### src/rtl/ioport_bus_master_if.sv
// Command/response handshake and port-bus signals of the I/O port bus master.
// The master modport is the initiator side; the slave modport is the command source and bus responder.
interface ioport_bus_master_if;
  logic       cmd_valid;
  logic       cmd_ready;
  logic [1:0] cmd_op;
  logic [7:0] cmd_port;
  logic [7:0] cmd_data;
  logic       rsp_valid;
  logic [7:0] rsp_data;
  logic       irq_en;
  logic [7:0] port_id;
  logic [7:0] out_port;
  logic [7:0] in_port;
  logic       write_strobe;
  logic       k_write_strobe;
  logic       read_strobe;
  logic       interrupt;
  logic       interrupt_ack;
  logic [7:0] irq_count;
  logic       irq_stuck;

  modport master (
    input  cmd_valid, cmd_op, cmd_port, cmd_data, irq_en, in_port, interrupt,
    output cmd_ready, rsp_valid, rsp_data, port_id, out_port,
           write_strobe, k_write_strobe, read_strobe,
           interrupt_ack, irq_count, irq_stuck
  );

  modport slave (
    output cmd_valid, cmd_op, cmd_port, cmd_data, irq_en, in_port, interrupt,
    input  cmd_ready, rsp_valid, rsp_data, port_id, out_port,
           write_strobe, k_write_strobe, read_strobe,
           interrupt_ack, irq_count, irq_stuck
  );
endinterface

### src/rtl/ioport_bus_master.sv
// KCPSM6-timed port-bus initiator: runs read/write/constant-write commands as
// two-cycle bus cycles with a one-cycle response, and acknowledges level interrupts.
module ioport_bus_master #(
  parameter int unsigned POST_GAP  = 0,
  parameter int unsigned IWAIT_MAX = 15
) (
  input  logic                  clk,
  input  logic                  rst,
  ioport_bus_master_if.master   bus
);

  typedef enum logic [2:0] {
    IDLE, ADDR, STRB, RESP, GAP, IACK, IWAIT
  } state_e;

  typedef enum logic [1:0] {
    OP_READ   = 2'b00,
    OP_WRITE  = 2'b01,
    OP_KWRITE = 2'b10,
    OP_NOP    = 2'b11
  } op_e;

  localparam logic [3:0] GAP_LAST   = 4'(POST_GAP - 1);
  localparam logic [7:0] IWAIT_LAST = 8'(IWAIT_MAX);

  state_e     state_q, state_d;
  op_e        op_q, op_d;
  op_e        cmd_op;
  logic [7:0] port_id_q, port_id_d;
  logic [7:0] out_port_q, out_port_d;
  logic [7:0] rdata_q, rdata_d;
  logic [3:0] gap_cnt_q, gap_cnt_d;
  logic [7:0] iwait_cnt_q, iwait_cnt_d;
  logic [7:0] irq_count_q, irq_count_d;
  logic       irq_stuck_q, irq_stuck_d;
  logic       irq_take;

  assign cmd_op   = op_e'(bus.cmd_op);
  assign irq_take = bus.irq_en & bus.interrupt & ~irq_stuck_q;

  always_comb begin
    // NOTE: every signal gets its hold value first so no path through the case infers a latch.
    state_d     = state_q;
    op_d        = op_q;
    port_id_d   = port_id_q;
    out_port_d  = out_port_q;
    rdata_d     = rdata_q;
    gap_cnt_d   = gap_cnt_q;
    iwait_cnt_d = iwait_cnt_q;
    irq_count_d = irq_count_q;
    irq_stuck_d = irq_stuck_q;

    case (state_q)
      IDLE: begin
        // A pending interrupt wins over a command; the command simply waits.
        if (irq_take) begin
          state_d = IACK;
        end else if (bus.cmd_valid) begin
          op_d    = cmd_op;
          state_d = ADDR;
          if (cmd_op != OP_NOP) port_id_d = bus.cmd_port;
          if (cmd_op == OP_WRITE || cmd_op == OP_KWRITE) out_port_d = bus.cmd_data;
        end
      end
      ADDR: state_d = (op_q == OP_NOP) ? RESP : STRB;
      STRB: begin
        if (op_q == OP_READ) rdata_d = bus.in_port;
        state_d = RESP;
      end
      RESP: begin
        gap_cnt_d = 4'd0;
        state_d   = (POST_GAP > 0) ? GAP : IDLE;
      end
      GAP: begin
        if (gap_cnt_q == GAP_LAST) state_d = IDLE;
        else                       gap_cnt_d = gap_cnt_q + 4'd1;
      end
      IACK: begin
        if (irq_count_q != 8'hFF) irq_count_d = irq_count_q + 8'd1;
        iwait_cnt_d = 8'd0;
        state_d     = IWAIT;
      end
      IWAIT: begin
        // Hold off re-triggering until the level interrupt is released or declared stuck.
        if (!bus.interrupt) begin
          state_d = IDLE;
        end else if (iwait_cnt_q + 8'd1 == IWAIT_LAST) begin
          irq_stuck_d = 1'b1;
          state_d     = IDLE;
        end else begin
          iwait_cnt_d = iwait_cnt_q + 8'd1;
        end
      end
      default: state_d = IDLE;
    endcase
  end

  always_ff @(posedge clk) begin
    // NOTE: non-blocking assignments so every register samples pre-edge values.
    if (rst) begin
      state_q     <= IDLE;
      op_q        <= OP_NOP;
      port_id_q   <= 8'h00;
      out_port_q  <= 8'h00;
      rdata_q     <= 8'h00;
      gap_cnt_q   <= 4'd0;
      iwait_cnt_q <= 8'd0;
      irq_count_q <= 8'd0;
      irq_stuck_q <= 1'b0;
    end else begin
      state_q     <= state_d;
      op_q        <= op_d;
      port_id_q   <= port_id_d;
      out_port_q  <= out_port_d;
      rdata_q     <= rdata_d;
      gap_cnt_q   <= gap_cnt_d;
      iwait_cnt_q <= iwait_cnt_d;
      irq_count_q <= irq_count_d;
      irq_stuck_q <= irq_stuck_d;
    end
  end

  assign bus.cmd_ready      = (state_q == IDLE) & ~irq_take & ~rst;
  assign bus.rsp_valid      = (state_q == RESP);
  assign bus.rsp_data       = (state_q == RESP && op_q == OP_READ) ? rdata_q : 8'h00;
  assign bus.port_id        = port_id_q;
  assign bus.out_port       = out_port_q;
  assign bus.read_strobe    = (state_q == STRB) && (op_q == OP_READ);
  assign bus.write_strobe   = (state_q == STRB) && (op_q == OP_WRITE);
  assign bus.k_write_strobe = (state_q == STRB) && (op_q == OP_KWRITE);
  assign bus.interrupt_ack  = (state_q == IACK);
  assign bus.irq_count      = irq_count_q;
  assign bus.irq_stuck      = irq_stuck_q;

endmodule

### src/flat_wrapper.sv
// flat-port wrapper written by rule: the top's interface ports become plain ports
module ioport_bus_master_flat 
#(
  parameter int unsigned POST_GAP  = 0,
  parameter int unsigned IWAIT_MAX = 15
)
  (clk, rst, bus_cmd_valid, bus_cmd_op, bus_cmd_port, bus_cmd_data, bus_irq_en, bus_in_port, bus_interrupt, bus_cmd_ready, bus_rsp_valid, bus_rsp_data, bus_port_id, bus_out_port, bus_write_strobe, bus_k_write_strobe, bus_read_strobe, bus_interrupt_ack, bus_irq_count, bus_irq_stuck);
  ioport_bus_master_if bus_i ();
  input  logic clk;
  input  logic rst;
  input wire logic [$bits(bus_i.cmd_valid)-1:0] bus_cmd_valid;
  input wire logic [$bits(bus_i.cmd_op)-1:0] bus_cmd_op;
  input wire logic [$bits(bus_i.cmd_port)-1:0] bus_cmd_port;
  input wire logic [$bits(bus_i.cmd_data)-1:0] bus_cmd_data;
  input wire logic [$bits(bus_i.irq_en)-1:0] bus_irq_en;
  input wire logic [$bits(bus_i.in_port)-1:0] bus_in_port;
  input wire logic [$bits(bus_i.interrupt)-1:0] bus_interrupt;
  output wire logic [$bits(bus_i.cmd_ready)-1:0] bus_cmd_ready;
  output wire logic [$bits(bus_i.rsp_valid)-1:0] bus_rsp_valid;
  output wire logic [$bits(bus_i.rsp_data)-1:0] bus_rsp_data;
  output wire logic [$bits(bus_i.port_id)-1:0] bus_port_id;
  output wire logic [$bits(bus_i.out_port)-1:0] bus_out_port;
  output wire logic [$bits(bus_i.write_strobe)-1:0] bus_write_strobe;
  output wire logic [$bits(bus_i.k_write_strobe)-1:0] bus_k_write_strobe;
  output wire logic [$bits(bus_i.read_strobe)-1:0] bus_read_strobe;
  output wire logic [$bits(bus_i.interrupt_ack)-1:0] bus_interrupt_ack;
  output wire logic [$bits(bus_i.irq_count)-1:0] bus_irq_count;
  output wire logic [$bits(bus_i.irq_stuck)-1:0] bus_irq_stuck;
  assign bus_i.cmd_valid = bus_cmd_valid;
  assign bus_i.cmd_op = bus_cmd_op;
  assign bus_i.cmd_port = bus_cmd_port;
  assign bus_i.cmd_data = bus_cmd_data;
  assign bus_i.irq_en = bus_irq_en;
  assign bus_i.in_port = bus_in_port;
  assign bus_i.interrupt = bus_interrupt;
  assign bus_cmd_ready = bus_i.cmd_ready;
  assign bus_rsp_valid = bus_i.rsp_valid;
  assign bus_rsp_data = bus_i.rsp_data;
  assign bus_port_id = bus_i.port_id;
  assign bus_out_port = bus_i.out_port;
  assign bus_write_strobe = bus_i.write_strobe;
  assign bus_k_write_strobe = bus_i.k_write_strobe;
  assign bus_read_strobe = bus_i.read_strobe;
  assign bus_interrupt_ack = bus_i.interrupt_ack;
  assign bus_irq_count = bus_i.irq_count;
  assign bus_irq_stuck = bus_i.irq_stuck;
  ioport_bus_master #(.POST_GAP(POST_GAP), .IWAIT_MAX(IWAIT_MAX)) u_core (.clk(clk), .rst(rst), .bus(bus_i));
endmodule
### config.mk
export PLATFORM = ihp-sg13g2
export DESIGN_NAME = ioport_bus_master_flat
export DESIGN_NICKNAME = d
export VERILOG_FILES = /design/src/rtl/ioport_bus_master_if.sv /design/src/rtl/ioport_bus_master.sv /design/src/flat_wrapper.sv
export SDC_FILE = /design/constraint.sdc
export NUM_CORES = 1
export LEC_CHECK = 0
export BUFFER_PORTS_ARGS = -buffer_cell sg13g2_buf_1
export CAP_MARGIN = 40
export CORE_ASPECT_RATIO = 1.75
export CORE_MARGIN = 20
export CORE_UTILIZATION = 51
export CTS_CLUSTER_DIAMETER = 40
export CTS_CLUSTER_SIZE = 8
export DETAILED_ROUTE_END_ITERATION = 6
export PLACE_DENSITY = 0.77
export SYNTH_ARGS = -nofsm -noshare
export SYNTH_HDL_FRONTEND = slang
export SYNTH_SLANG_ARGS = --single-unit
### constraint.sdc
create_clock -name clk -period 2.6 [get_ports clk]
set_input_delay 0.52 -clock clk [delete_from_list [all_inputs] [get_ports clk]]
set_output_delay 0.52 -clock clk [all_outputs]
set_load 0.01 [all_outputs]
# After elaboration in Yosys (flattened, before gate mapping)
# Index checks and enable logic that the tools add are counted.
[op_classes]
add_sub_neg = 3
n_eq_ne = 21
muxes = 13
bitwise_logic = 7
reduce_logical = 18
[op_table]
columns = ["op", "n"]
rows = [
  ["8-bit 2-to-1 mux", 3],
  ["3-bit one-hot mux with 6 select lines", 1],
  ["8-bit by 1-bit adder with 8-bit output, second input constant", 2],
  ["8-bit one-hot mux with 2 select lines", 1],
  ["3-bit 2-to-1 mux", 5],
  ["3-bit AND reduction", 4],
  ["3-bit == test, second input constant", 3],
  ["8-bit by 4-bit == test with 1-bit output, second input constant", 1],
  ["2-bit != test, second input constant", 4],
  ["8-bit != test, second input constant", 1],
  ["4-bit one-hot mux with 2 select lines", 1],
  ["4-bit AND reduction", 2],
  ["2-bit == test, second input constant", 3],
  ["3-bit by 2-bit == test with 1-bit output, second input constant", 2],
  ["3-bit by 2-bit != test with 1-bit output, second input constant", 2],
  ["2-bit AND reduction", 3],
  ["4-bit by 1-bit adder with 4-bit output, second input constant", 1],
  ["1-bit bitwise AND", 4],
  ["2-bit by 1-bit == test with 1-bit output, second input constant", 2],
  ["4-bit == test, second input constant", 1],
  ["1-bit logical AND", 4],
  ["4-bit 2-to-1 mux", 1],
  ["2-bit nonzero test", 2],
  ["3-bit by 1-bit == test with 1-bit output, second input constant", 1],
  ["6 further kinds", 8],
]
[word_totals]
register_bits = 50
inputBits = 31
output_inout_bits = 39
elab_cells = 71

# Depth between registers and ports, before layout
# Gate-level depths: netlist of run 1.
[depth]
word_depth = 5
mapped_depth = 7
ltp_nobuf = 4

# Least setup slack after synthesis of run 1
# No wires, ideal clock.
[synth_path]
path_type = "input port to output port"
from = "input port rst"
to = "output port bus_cmd_ready"
arrival_ns = 0.878
required_ns = 2.080
slack_ns = 1.202
stages = 3
n_path_buf = 2
cell_sequence = "buf_1 -> buf_1 -> nor2_1"
[synth_between]
elab_chain_cells = 2
[synth_rtl]
columns = ["element", "line", "rtl"]
rows = [
  ["start: declaration", "flat_wrapper.sv:10", "input logic rst;"],
  ["1-bit NOT", "ioport_bus_master.sv:123", "assign bus.cmd_ready = (state_q == IDLE) & ~irq_take & ~rst;"],
  ["1-bit bitwise AND", "ioport_bus_master.sv:123", ""],
  ["end: declaration", "flat_wrapper.sv:18", "output wire logic [$bits(bus_i.cmd_ready)-1:0] bus_cmd_ready;"],
]
# Every way passes these cells.

# Worst setup path in the final report of run 1
[layout_path]
from = "register u_core.state_q[1]"
to = "output port bus_rsp_data[3]"
[layout_between]
elab_chain_cells = 3
[layout_rtl]
columns = ["element", "line", "rtl"]
rows = [
  ["start: declaration", "ioport_bus_master.sv:26", "state_e state_q, state_d;"],
  ["start signal: assignment", "ioport_bus_master.sv:111", "state_q <= state_d;"],
  ["3-bit by 2-bit == test with 1-bit output", "ioport_bus_master.sv:125", "assign bus.rsp_data = (state_q == RESP && op_q == OP_READ) ? rdata_q : 8'h00;"],
  ["1-bit logical AND", "ioport_bus_master.sv:125", ""],
  ["8-bit 2-to-1 mux", "ioport_bus_master.sv:125", ""],
  ["end: declaration", "flat_wrapper.sv:20", "output wire logic [$bits(bus_i.rsp_data)-1:0] bus_rsp_data;"],
]
# Every way passes these cells.

==> Flow_metrics.wiki, run 1 <==
{| class="wikitable"
! Metric !! Value
|-
| Result of the run || finished clean
|-
| Fin nets || 466
|-
| Worst path arrival time || 1.31 ns
|-
| Global-route wire length before repair || 15.47 mm
|-
| Number of vias in the routed layout || 2433
|-
| Post-layout total power || 1.510 mW
|-
| Synth Instances || 309
|-
| Post-layout instance count excluding filler cells || 439
|-
| Hold buffer count at CTS || 0
|-
| H-tree depth reported by CTS || 3
|-
| Class of the tightest hold or removal check || flop to flop
|-
| Post-synth design cell area || 4832 µm²
|-
| Flip-flop and latch count after synthesis || 50
|-
| Number of distinct standard cells referenced by the synthesized netlist || 34
|-
| Die X-Extent || 113.6 µm
|-
| Remaining number of nets flagged by the antenna check after routing || 0
|-
| Most common cell after layout, fill and taps aside || sg13g2_buf_1
|-
| Post-route DRC || 0
|-
| Hold slack || 0.2993 ns
|-
| Critical R2R Launch || u_core.state_q[2]
|-
| Buffer cell driving the clock tree root || sg13g2_buf_4
|-
| Register area share after synthesis || 50.70%
|-
| Number of buffers added on ports || 69
|-
| Maximum buffer depth of the clock tree || 2
|-
| Diode insertion count for antenna repair || 0
|-
| Well-tap cell count || 0
|-
| Initial antenna violation count || 0
|-
| Worst Setup SP || u_core.state_q[1]
|-
| Startpoint type of the worst setup path || flop
|-
| Largest fanout on the critical path || 8
|-
| Hold endpoint || u_core.bus.port_id[1]
|-
| Routed vias/inst || 5.542
|-
| Setup repair after global routing missed its margin || no
|-
| Final TNS setup || 0 ns
|-
| Growth of design area from synthesis to finish || 19.64%
|-
| Vias in the first global route || 2408
|-
| Maximum number of pins on one net before global-route repair || 9
|-
| Endpoint of the worst register-to-register path || u_core.rdata_q[2]
|-
| Type of the worst setup path || flop to primary output
|-
| Time the final worst path needs with I/O delays and setup || 1.832 ns
|-
| Initial core utilization || 53.09%
|-
| Filler instances || 496
|-
| Max-cap violations || 0
|-
| Cell depth of the worst min-delay path || 2
|-
| Average wire length per cell after detail routing || 21.98 µm
|-
| Detailed-placement wirelength estimate || 7.875 mm
|-
| CTS Sinks || 50
|-
| Setup clock skew after layout || 0.004821 ns
|-
| Remaining max-slew budget at the tightest pin || 82.41%
|-
| Post-cts sizing count || 0
|-
| Number of instances in the placed design || 424
|-
| Hold violation count in the final report || 0
|-
| I/O pins || 70
|-
| Kind of end point of the critical path || primary output
|-
| Syn. warnings || 1
|-
| Register clock-pin slew on the reported worst setup and hold paths || 0.05 ns
|-
| DRC marker count from the first detailed-route iteration || 205
|-
| Fmax achieved || 545.9 MHz
|-
| Vert. Die Dim || 168.8 µm
|-
| Global router's overall resource usage || 7.350%
|-
| Post-CTS repair timing setup buffer count || 0
|-
| Total power density per cell area || 261.3 nW/µm²
|-
| Final Cycle Share || 70.45%
|-
| Number of buffers created by CTS || 9
|-
| Final core area utilization || 63.52%
|-
| Syn_area_per_cell || 15.64 µm²
|-
| Sequential Area || 2449 µm²
|-
| Pre-antenna DRT Iters || 4
|-
| CTS tree || built
|-
| DIE AREA || 19170 µm²
|-
| Final routed wirelength across all metal layers || 9.649 mm
|-
| Grt total ovfl || 0
|-
| Static Leakage || 224.8 nW
|-
| Worst hold path startpoint || u_core.bus.port_id[1]
|-
| Reg-to-reg slack, setup || 1.21 ns
|-
| Leading cell types in the layout, fill and taps excluded || 84 x sg13g2_buf_1, 56 x sg13g2_nand2_1, 50 x sg13g2_dfrbpq_1, 50 x sg13g2_tiehi, 42 x sg13g2_a21oi_1
|-
| Routability congestion estimate || 0.5404
|-
| Fraction of final layout cells with drive strength greater than 1 || 3.417%
|-
| Clock insertion delay at the later pin of the skew report || 0.23 ns
|-
| Transition at the pin with the smallest max-transition slack || 0.4410 ns
|-
| Cells on worst reg2reg path || 7
|-
| Core region area || 9101 µm²
|-
| Multi-input gate area in the final layout || 2123 µm²
|-
| Max Slew Vio Count || 0
|-
| Standard-cell row count || 33
|-
| Final setup fails || 0
|-
| Required arrival time at the worst endpoint || 2.08 ns
|-
| Max-fanout violation count || 0
|-
| Maximum ir drop on the vdd rail || 2902 µV
|}
-- synthesized netlist by cell type --
library cell | instances | area (µm²)
sg13g2_nor4_2 | 1 | 21.77
sg13g2_xnor2_1 | 1 | 14.52
sg13g2_or2_2 | 1 | 10.89
sg13g2_nor2_1 | 16 | 116.1
sg13g2_mux2_1 | 2 | 36.29
sg13g2_nor3_2 | 2 | 32.66
sg13g2_buf_4 | 1 | 14.52
sg13g2_buf_8 | 2 | 47.17
sg13g2_a22oi_1 | 3 | 32.55
sg13g2_nand4_1 | 9 | 97.98
sg13g2_nand3_1 | 10 | 90.72
sg13g2_a21o_1 | 1 | 12.70
sg13g2_nand3b_1 | 4 | 50.80
sg13g2_nor3_1 | 6 | 54.43
sg13g2_and4_1 | 7 | 101.6
sg13g2_a221oi_1 | 4 | 58.06
sg13g2_buf_1 | 10 | 72.58
sg13g2_or2_1 | 4 | 36.29
sg13g2_and3_1 | 2 | 25.40
sg13g2_or4_1 | 3 | 43.55
sg13g2_nand2_1 | 56 | 406.4
sg13g2_nor4_1 | 4 | 43.55
sg13g2_nor2b_1 | 10 | 90.72
sg13g2_dfrbpq_1 | 50 | 2449
sg13g2_o21ai_1 | 17 | 154.2
sg13g2_inv_2 | 1 | 7.258
sg13g2_xor2_1 | 1 | 14.52
sg13g2_and2_1 | 11 | 99.79
sg13g2_buf_2 | 5 | 45.36
sg13g2_a21oi_1 | 42 | 381.0
sg13g2_tiehi | 1 | 7.258
sg13g2_inv_1 | 12 | 65.32
sg13g2_a21oi_2 | 1 | 14.52
sg13g2_nand2b_1 | 9 | 81.65
-- sequential cells by signal, summed over array words and instances (netlist names) --
register / cells
u_core.op_q: 2
u_core.bus.irq_stuck: 1
u_core.bus.irq_count: 8
u_core.gap_cnt_q: 4
u_core.bus.out_port: 8
u_core.state_q: 3
u_core.bus.port_id: 8
u_core.rdata_q: 8
u_core.iwait_cnt_q: 8
-- kinds of logic after synthesis --
family                 after synthesis  share of synthesized area [%]
buffers and inverters               31                          5.220
other                                1                         0.1502
AO/OA/AOI/OAI                       68                          13.52
flip-flops                          50                          50.70
AND/OR/NAND/NOR                    155                          29.07
XOR/XNOR                             2                         0.6008
multiplexers                         2                         0.7511
-- worst max-delay path: stages (launching register included) --
cell             delay, ns
sg13g2_dfrbpq_1       0.27
sg13g2_nand3b_1       0.29
sg13g2_nor3_2         0.28
sg13g2_and2_1         0.16
sg13g2_buf_1          0.09
-- per-stage QoR --
stage,setup slack [ns],area (µm²)
floorplan,1.202,5187
global placement,0.9848,5617
detailed placement,0.9498,5617
CTS,0.7571,5781
global route,0.5917,5781
finish,0.7683,5781
-- report_power, final --
| part | switching, mW | internal (mW) |
|---|---|---|
| clock network | 0.168 | 0.135 |
| logic | 0.0823 | 0.0457 |
| registers | 0.0124 | 1.07 |
-- how the worst max path moves through the flow --
stage,endpoint,slack (ns),cells after the start
finish,bus_rsp_data[3],0.77,4
CTS,bus_rsp_data[3],0.76,4
detailed placement,bus_cmd_ready,0.95,5
floorplan,bus_cmd_ready,1.20,3
global route,bus_rsp_data[3],0.59,4
global placement,bus_cmd_ready,0.98,5
-- layout make-up --
class	instances	area share, %
Tie cell	50	6.277
Clock buffer	9	2.260
Timing Repair Buffer	84	10.55
Sequential cell	50	42.37
Multi-Input combinational cell	227	36.72
Inverter	13	1.255
Clock inverter	6	0.5650
-- layer usage --
metal,vias up,global-route usage [%],part of all wire [%],wire [µm]
Metal1,1310,-,-,-
Metal2,1055,21.38,60,5772
Metal3,68,9.378,36,3495
Metal4,0,0,3.9,381
Metal5,-,0,0,0
(Power assumes the default switching activity.)
==> run 2, diff against run 1 <==
--- a/config.mk
+++ b/config.mk
@@ -5,6 +5,7 @@
 export SDC_FILE = /design/constraint.sdc
 export NUM_CORES = 1
 export LEC_CHECK = 0
+export ABC_AREA = 1
 export BUFFER_PORTS_ARGS = -buffer_cell sg13g2_buf_1
 export CAP_MARGIN = 40
 export CORE_ASPECT_RATIO = 1.75
@@ -13,7 +14,7 @@
 export CTS_CLUSTER_DIAMETER = 40
 export CTS_CLUSTER_SIZE = 8
 export DETAILED_ROUTE_END_ITERATION = 6
-export PLACE_DENSITY = 0.77
+export PLACE_DENSITY = 0.78
 export SYNTH_ARGS = -nofsm -noshare
 export SYNTH_HDL_FRONTEND = slang
 export SYNTH_SLANG_ARGS = --single-unit
==> constraint.sdc (replaced) <==
create_clock -name clk -period 1.9 [get_ports clk]
set_input_delay 0.38 -clock clk [delete_from_list [all_inputs] [get_ports clk]]
set_output_delay 0.38 -clock clk [all_outputs]
set_load 0.01 [all_outputs]
==> Flow_metrics.wiki, run 2 <==
{| class="wikitable"
! Metric !! Value
|-
| Routability congestion estimate || 0.5297 (-2.0%)
|-
| Setup clock skew after layout || 0.004236 ns (-0.0005849 ns)
|-
| Syn_area_per_cell || 14.75 µm² (-5.7%)
|-
| CTS Sinks || 50 (unchanged)
|-
| Final setup fails || 0 (unchanged)
|-
| DIE AREA || 18650 µm² (-2.7%)
|-
| Clock insertion delay at the later pin of the skew report || 0.23 ns (about the same)
|-
| Worst path arrival time || 1.28 ns (-0.03 ns)
|-
| Hold violation count in the final report || 0 (unchanged)
|-
| Cell with the most instances after synthesis || sg13g2_inv_1
|-
| Cells on worst reg2reg path || 10 (+3)
|-
| Kind of end point of the critical path || primary output
|-
| Remaining number of nets flagged by the antenna check after routing || 0 (unchanged)
|-
| Hold buffer count at CTS || 0 (unchanged)
|-
| Register area share after synthesis || 52.71% (+2.0 points)
|-
| Grt total ovfl || 0 (unchanged)
|-
| Remaining max-slew budget at the tightest pin || 86.90% (+4.5 points)
|-
| Maximum number of pins on one net before global-route repair || 9 (unchanged)
|-
| Maximum buffer depth of the clock tree || 2 (unchanged)
|-
| Vert. Die Dim || 166.3 µm (-1.5%)
|-
| Number of buffers added on ports || 69 (unchanged)
|-
| Number of distinct standard cells referenced by the synthesized netlist || 25 (-26%)
|-
| Dominant cell type by area after synthesis || sg13g2_dfrbpq_1
|-
| Register clock-pin slew on the reported worst setup and hold paths || 0.05 ns (about the same)
|-
| Non-Filler Cell Area, Final || 5686 µm² (-1.6%)
|-
| Type of the worst setup path || flop to primary output
|-
| Detailed-placement wirelength estimate || 7.327 mm (-7.0%)
|-
| Fin nets || 481 (+3.2%)
|-
| Portion of netlist area occupied by mux cells || 0% (-0.75 points)
|-
| Diode insertion count for antenna repair || 0 (unchanged)
|-
| Xor/xnor cell area share of the yosys netlist || 0.6248% (+0.024 points)
|-
| Setup repair after global routing missed its margin || no
|-
| Synthesized-area fraction occupied by ao, oa, aoi and oai cells || 13.98% (+0.46 points)
|-
| I/O pins || 70 (unchanged)
|-
| Worst setup path end || bus_rsp_data[3]
|-
| Fmax achieved || 602.1 MHz
|-
| Synth Instances || 315 (+1.9%)
|-
| Well-tap cell count || 0 (unchanged)
|-
| Post-synth design cell area || 4647 µm² (-3.8%)
|-
| Endpoint of the worst register-to-register path || u_core.iwait_cnt_q[4]
|-
| Routed vias/inst || 5.037 (-9.1%)
|-
| Global-route wire length before repair || 13.67 mm (-12%)
|-
| Most common cell after layout, fill and taps aside || sg13g2_buf_1
|-
| Standard-cell row count || 32 (-3.0%)
|-
| Buffer cell driving the clock tree root || sg13g2_buf_4
|-
| Result of the run || finished clean
|-
| Transition at the pin with the smallest max-transition slack || 0.3286 ns (-0.1124 ns)
|-
| CTS tree || built
|-
| Pre-antenna DRT Iters || 4 (unchanged)
|-
| Die X-Extent || 112.2 µm (-1.3%)
|-
| Total power density per cell area || 462.5 nW/µm² (+77%)
|-
| Max-cap violations || 0 (unchanged)
|-
| Combinational family with the most area after synthesis || simple AND/OR/NAND/NOR gates
|-
| Worst Setup SP || u_core.state_q[0]
|-
| Syn. warnings || 1 (unchanged)
|-
| Max-fanout violation count || 0 (unchanged)
|-
| Portion of synthesized cell area occupied by the leading cell type || 52.71% (+2.0 points)
|-
| Initial antenna violation count || 0 (unchanged)
|-
| Largest fanout on the critical path || 8 (unchanged)
|-
| Initial core utilization || 53.71% (+0.62 points)
|-
| Share of synthesized cell area in and, or, nand and nor gates || 23.47% (-5.6 points)
|-
| Filler instances || 492 (-0.81%)
|-
| Final routed wirelength across all metal layers || 8.844 mm (-8.3%)
|-
| H-tree depth reported by CTS || 3 (unchanged)
|-
| Leading cell types in the layout, fill and taps excluded || 85 x sg13g2_buf_1, 61 x sg13g2_inv_1, 50 x sg13g2_dfrbpq_1, 50 x sg13g2_tiehi, 39 x sg13g2_a21oi_1
|-
| Top post-synthesis cells by area || sg13g2_dfrbpq_1 53%, sg13g2_a21oi_1 7.6%, sg13g2_inv_1 6.4%, sg13g2_o21ai_1 6.1%, sg13g2_nand2_1 5.8%
|-
| Number of buffers created by CTS || 9 (unchanged)
|-
| Critical R2R Launch || u_core.iwait_cnt_q[1]
|-
| Final core area utilization || 65.73% (+2.2 points)
|-
| Static Leakage || 199.0 nW (-11%)
|-
| Final Cycle Share || 87.42%
|-
| Post-route DRC || 0 (unchanged)
|-
| Average wire length per cell after detail routing || 19.48 µm (-11%)
|-
| Required arrival time at the worst endpoint || 1.52 ns (-0.56 ns)
|-
| Number of vias in the routed layout || 2287 (-6.0%)
|-
| Core region area || 8651 µm² (-4.9%)
|-
| Cell types with the highest counts after synthesis || 55 x sg13g2_inv_1, 50 x sg13g2_dfrbpq_1, 39 x sg13g2_a21oi_1
|-
| Hold slack || 0.2876 ns (-0.01167 ns)
|-
| Growth of design area from synthesis to finish || 22.37%
|-
| Placement-stage cell area || 5519 µm² (-1.7%)
|-
| Final TNS setup || 0 ns (unchanged)
|-
| Vias in the first global route || 2223 (-7.7%)
|-
| Flip-flop and latch count after synthesis || 50 (unchanged)
|-
| Global router's overall resource usage || 6.650% (-0.70 points)
|-
| Startpoint type of the worst setup path || flop
|-
| Class of the tightest hold or removal check || flop to flop
|-
| Main flop type after synthesis || sg13g2_dfrbpq_1
|-
| Time the final worst path needs with I/O delays and setup || 1.661 ns
|-
| DRC marker count from the first detailed-route iteration || 139 (-32%)
|-
| Max Slew Vio Count || 0 (unchanged)
|-
| Maximum ir drop on the vdd rail || 3027 µV (+4.3%)
|-
| Fraction of final layout cells with drive strength greater than 1 || 6.828% (+3.4 points)
|-
| Reg-to-reg slack, setup || 0.47 ns (-0.74 ns)
|}
## run 2: cell types whose count changed in the layout (fill, tap and decap cells not counted), sizes merged, moves of 7 or more
cell / previous run / this run
nor3: 8 / 20
and4: 7 / 0
nand3: 10 / 17
inv: 19 / 64
nand2: 56 / 42
o21ai: 17 / 31
and2: 11 / 3
nand4: 9 / 1
## run 2: final cells by class
class                           instances  area, µm²  share of cell area (%)
Sequential cell                        50       2449                   43.08
Multi-Input combinational cell        196       1773                   31.17
Timing Repair Buffer                   85      616.9                   10.85
Tie cell                               50      362.9                   6.382
Inverter                               58      321.1                   5.648
Clock buffer                            9      130.6                   2.297
Clock inverter                          6      32.66                  0.5743
## run 2: metrics by stage
| stage | std cells | total power [mW] | setup slack (ns) |
|---|---|---|---|
| 6_report | 454 | 2.630 | 0.2391 |
| 5_1_grt | 454 | 2.755 | 0.08183 |
| 4_1_cts | 454 | 2.648 | 0.1652 |
| 3_5_place_dp | 439 | 2.234 | 0.3659 |
| 3_3_place_gp | 439 | 2.213 | 0.4532 |
| 2_1_floorplan | 364 | 2.082 | 0.6128 |
## run 2: worst min path at each step
stage                     slack, ns                    from  depth (start not counted)                endpoint
after global placement         0.27  u_core.bus.out_port[1]                          2  u_core.bus.out_port[1]
after detailed placement       0.28     u_core.gap_cnt_q[2]                          2     u_core.gap_cnt_q[2]
after global routing           0.30   u_core.bus.port_id[5]                          2   u_core.bus.port_id[5]
final                          0.29   u_core.bus.port_id[3]                          2   u_core.bus.port_id[3]
after floorplan                0.26     u_core.gap_cnt_q[2]                          2     u_core.gap_cnt_q[2]
after CTS                      0.29   u_core.bus.port_id[7]                          2   u_core.bus.port_id[7]
## run 2: metal layers
metal / GRT usage (%) / part of all wire [%] / routed length (µm)
Metal2: 18.92 / 59 / 5178
Metal3: 8.859 / 37 / 3314
Metal4: 0 / 3.8 / 338
Metal5: 0 / 0.15 / 13
## run 2: timing repair
item / 4_1_cts / 5_1_grt
setup buffers: 0 / 0
resized for setup: 0 / 1
setup endpoints to repair: 0 / 2
## run 2: cell families after synthesis
family	count (synthesis)
other	1
xor gates and xnor gates	2
and+or+nand+nor	123
AOI/OAI and AO/OA	71
DFF	50
buffers and inverters	68
## run 2: where the power goes
| part | internal (mW) | total, mW | switching (mW) |
|---|---|---|---|
| sequential | 1.63 | 1.70 | 0.0720 |
| clock | 0.184 | 0.414 | 0.230 |
| combinational | 0.202 | 0.510 | 0.308 |
## run 2: worst max-delay path, stage by stage, from the launching register on
cell and delay (ns):
sg13g2_dfrbpq_1 0.25, sg13g2_inv_1 0.09, sg13g2_nor3_1 0.28, sg13g2_nand2_2 0.21
sg13g2_nor2_1 0.10, sg13g2_buf_1 0.11
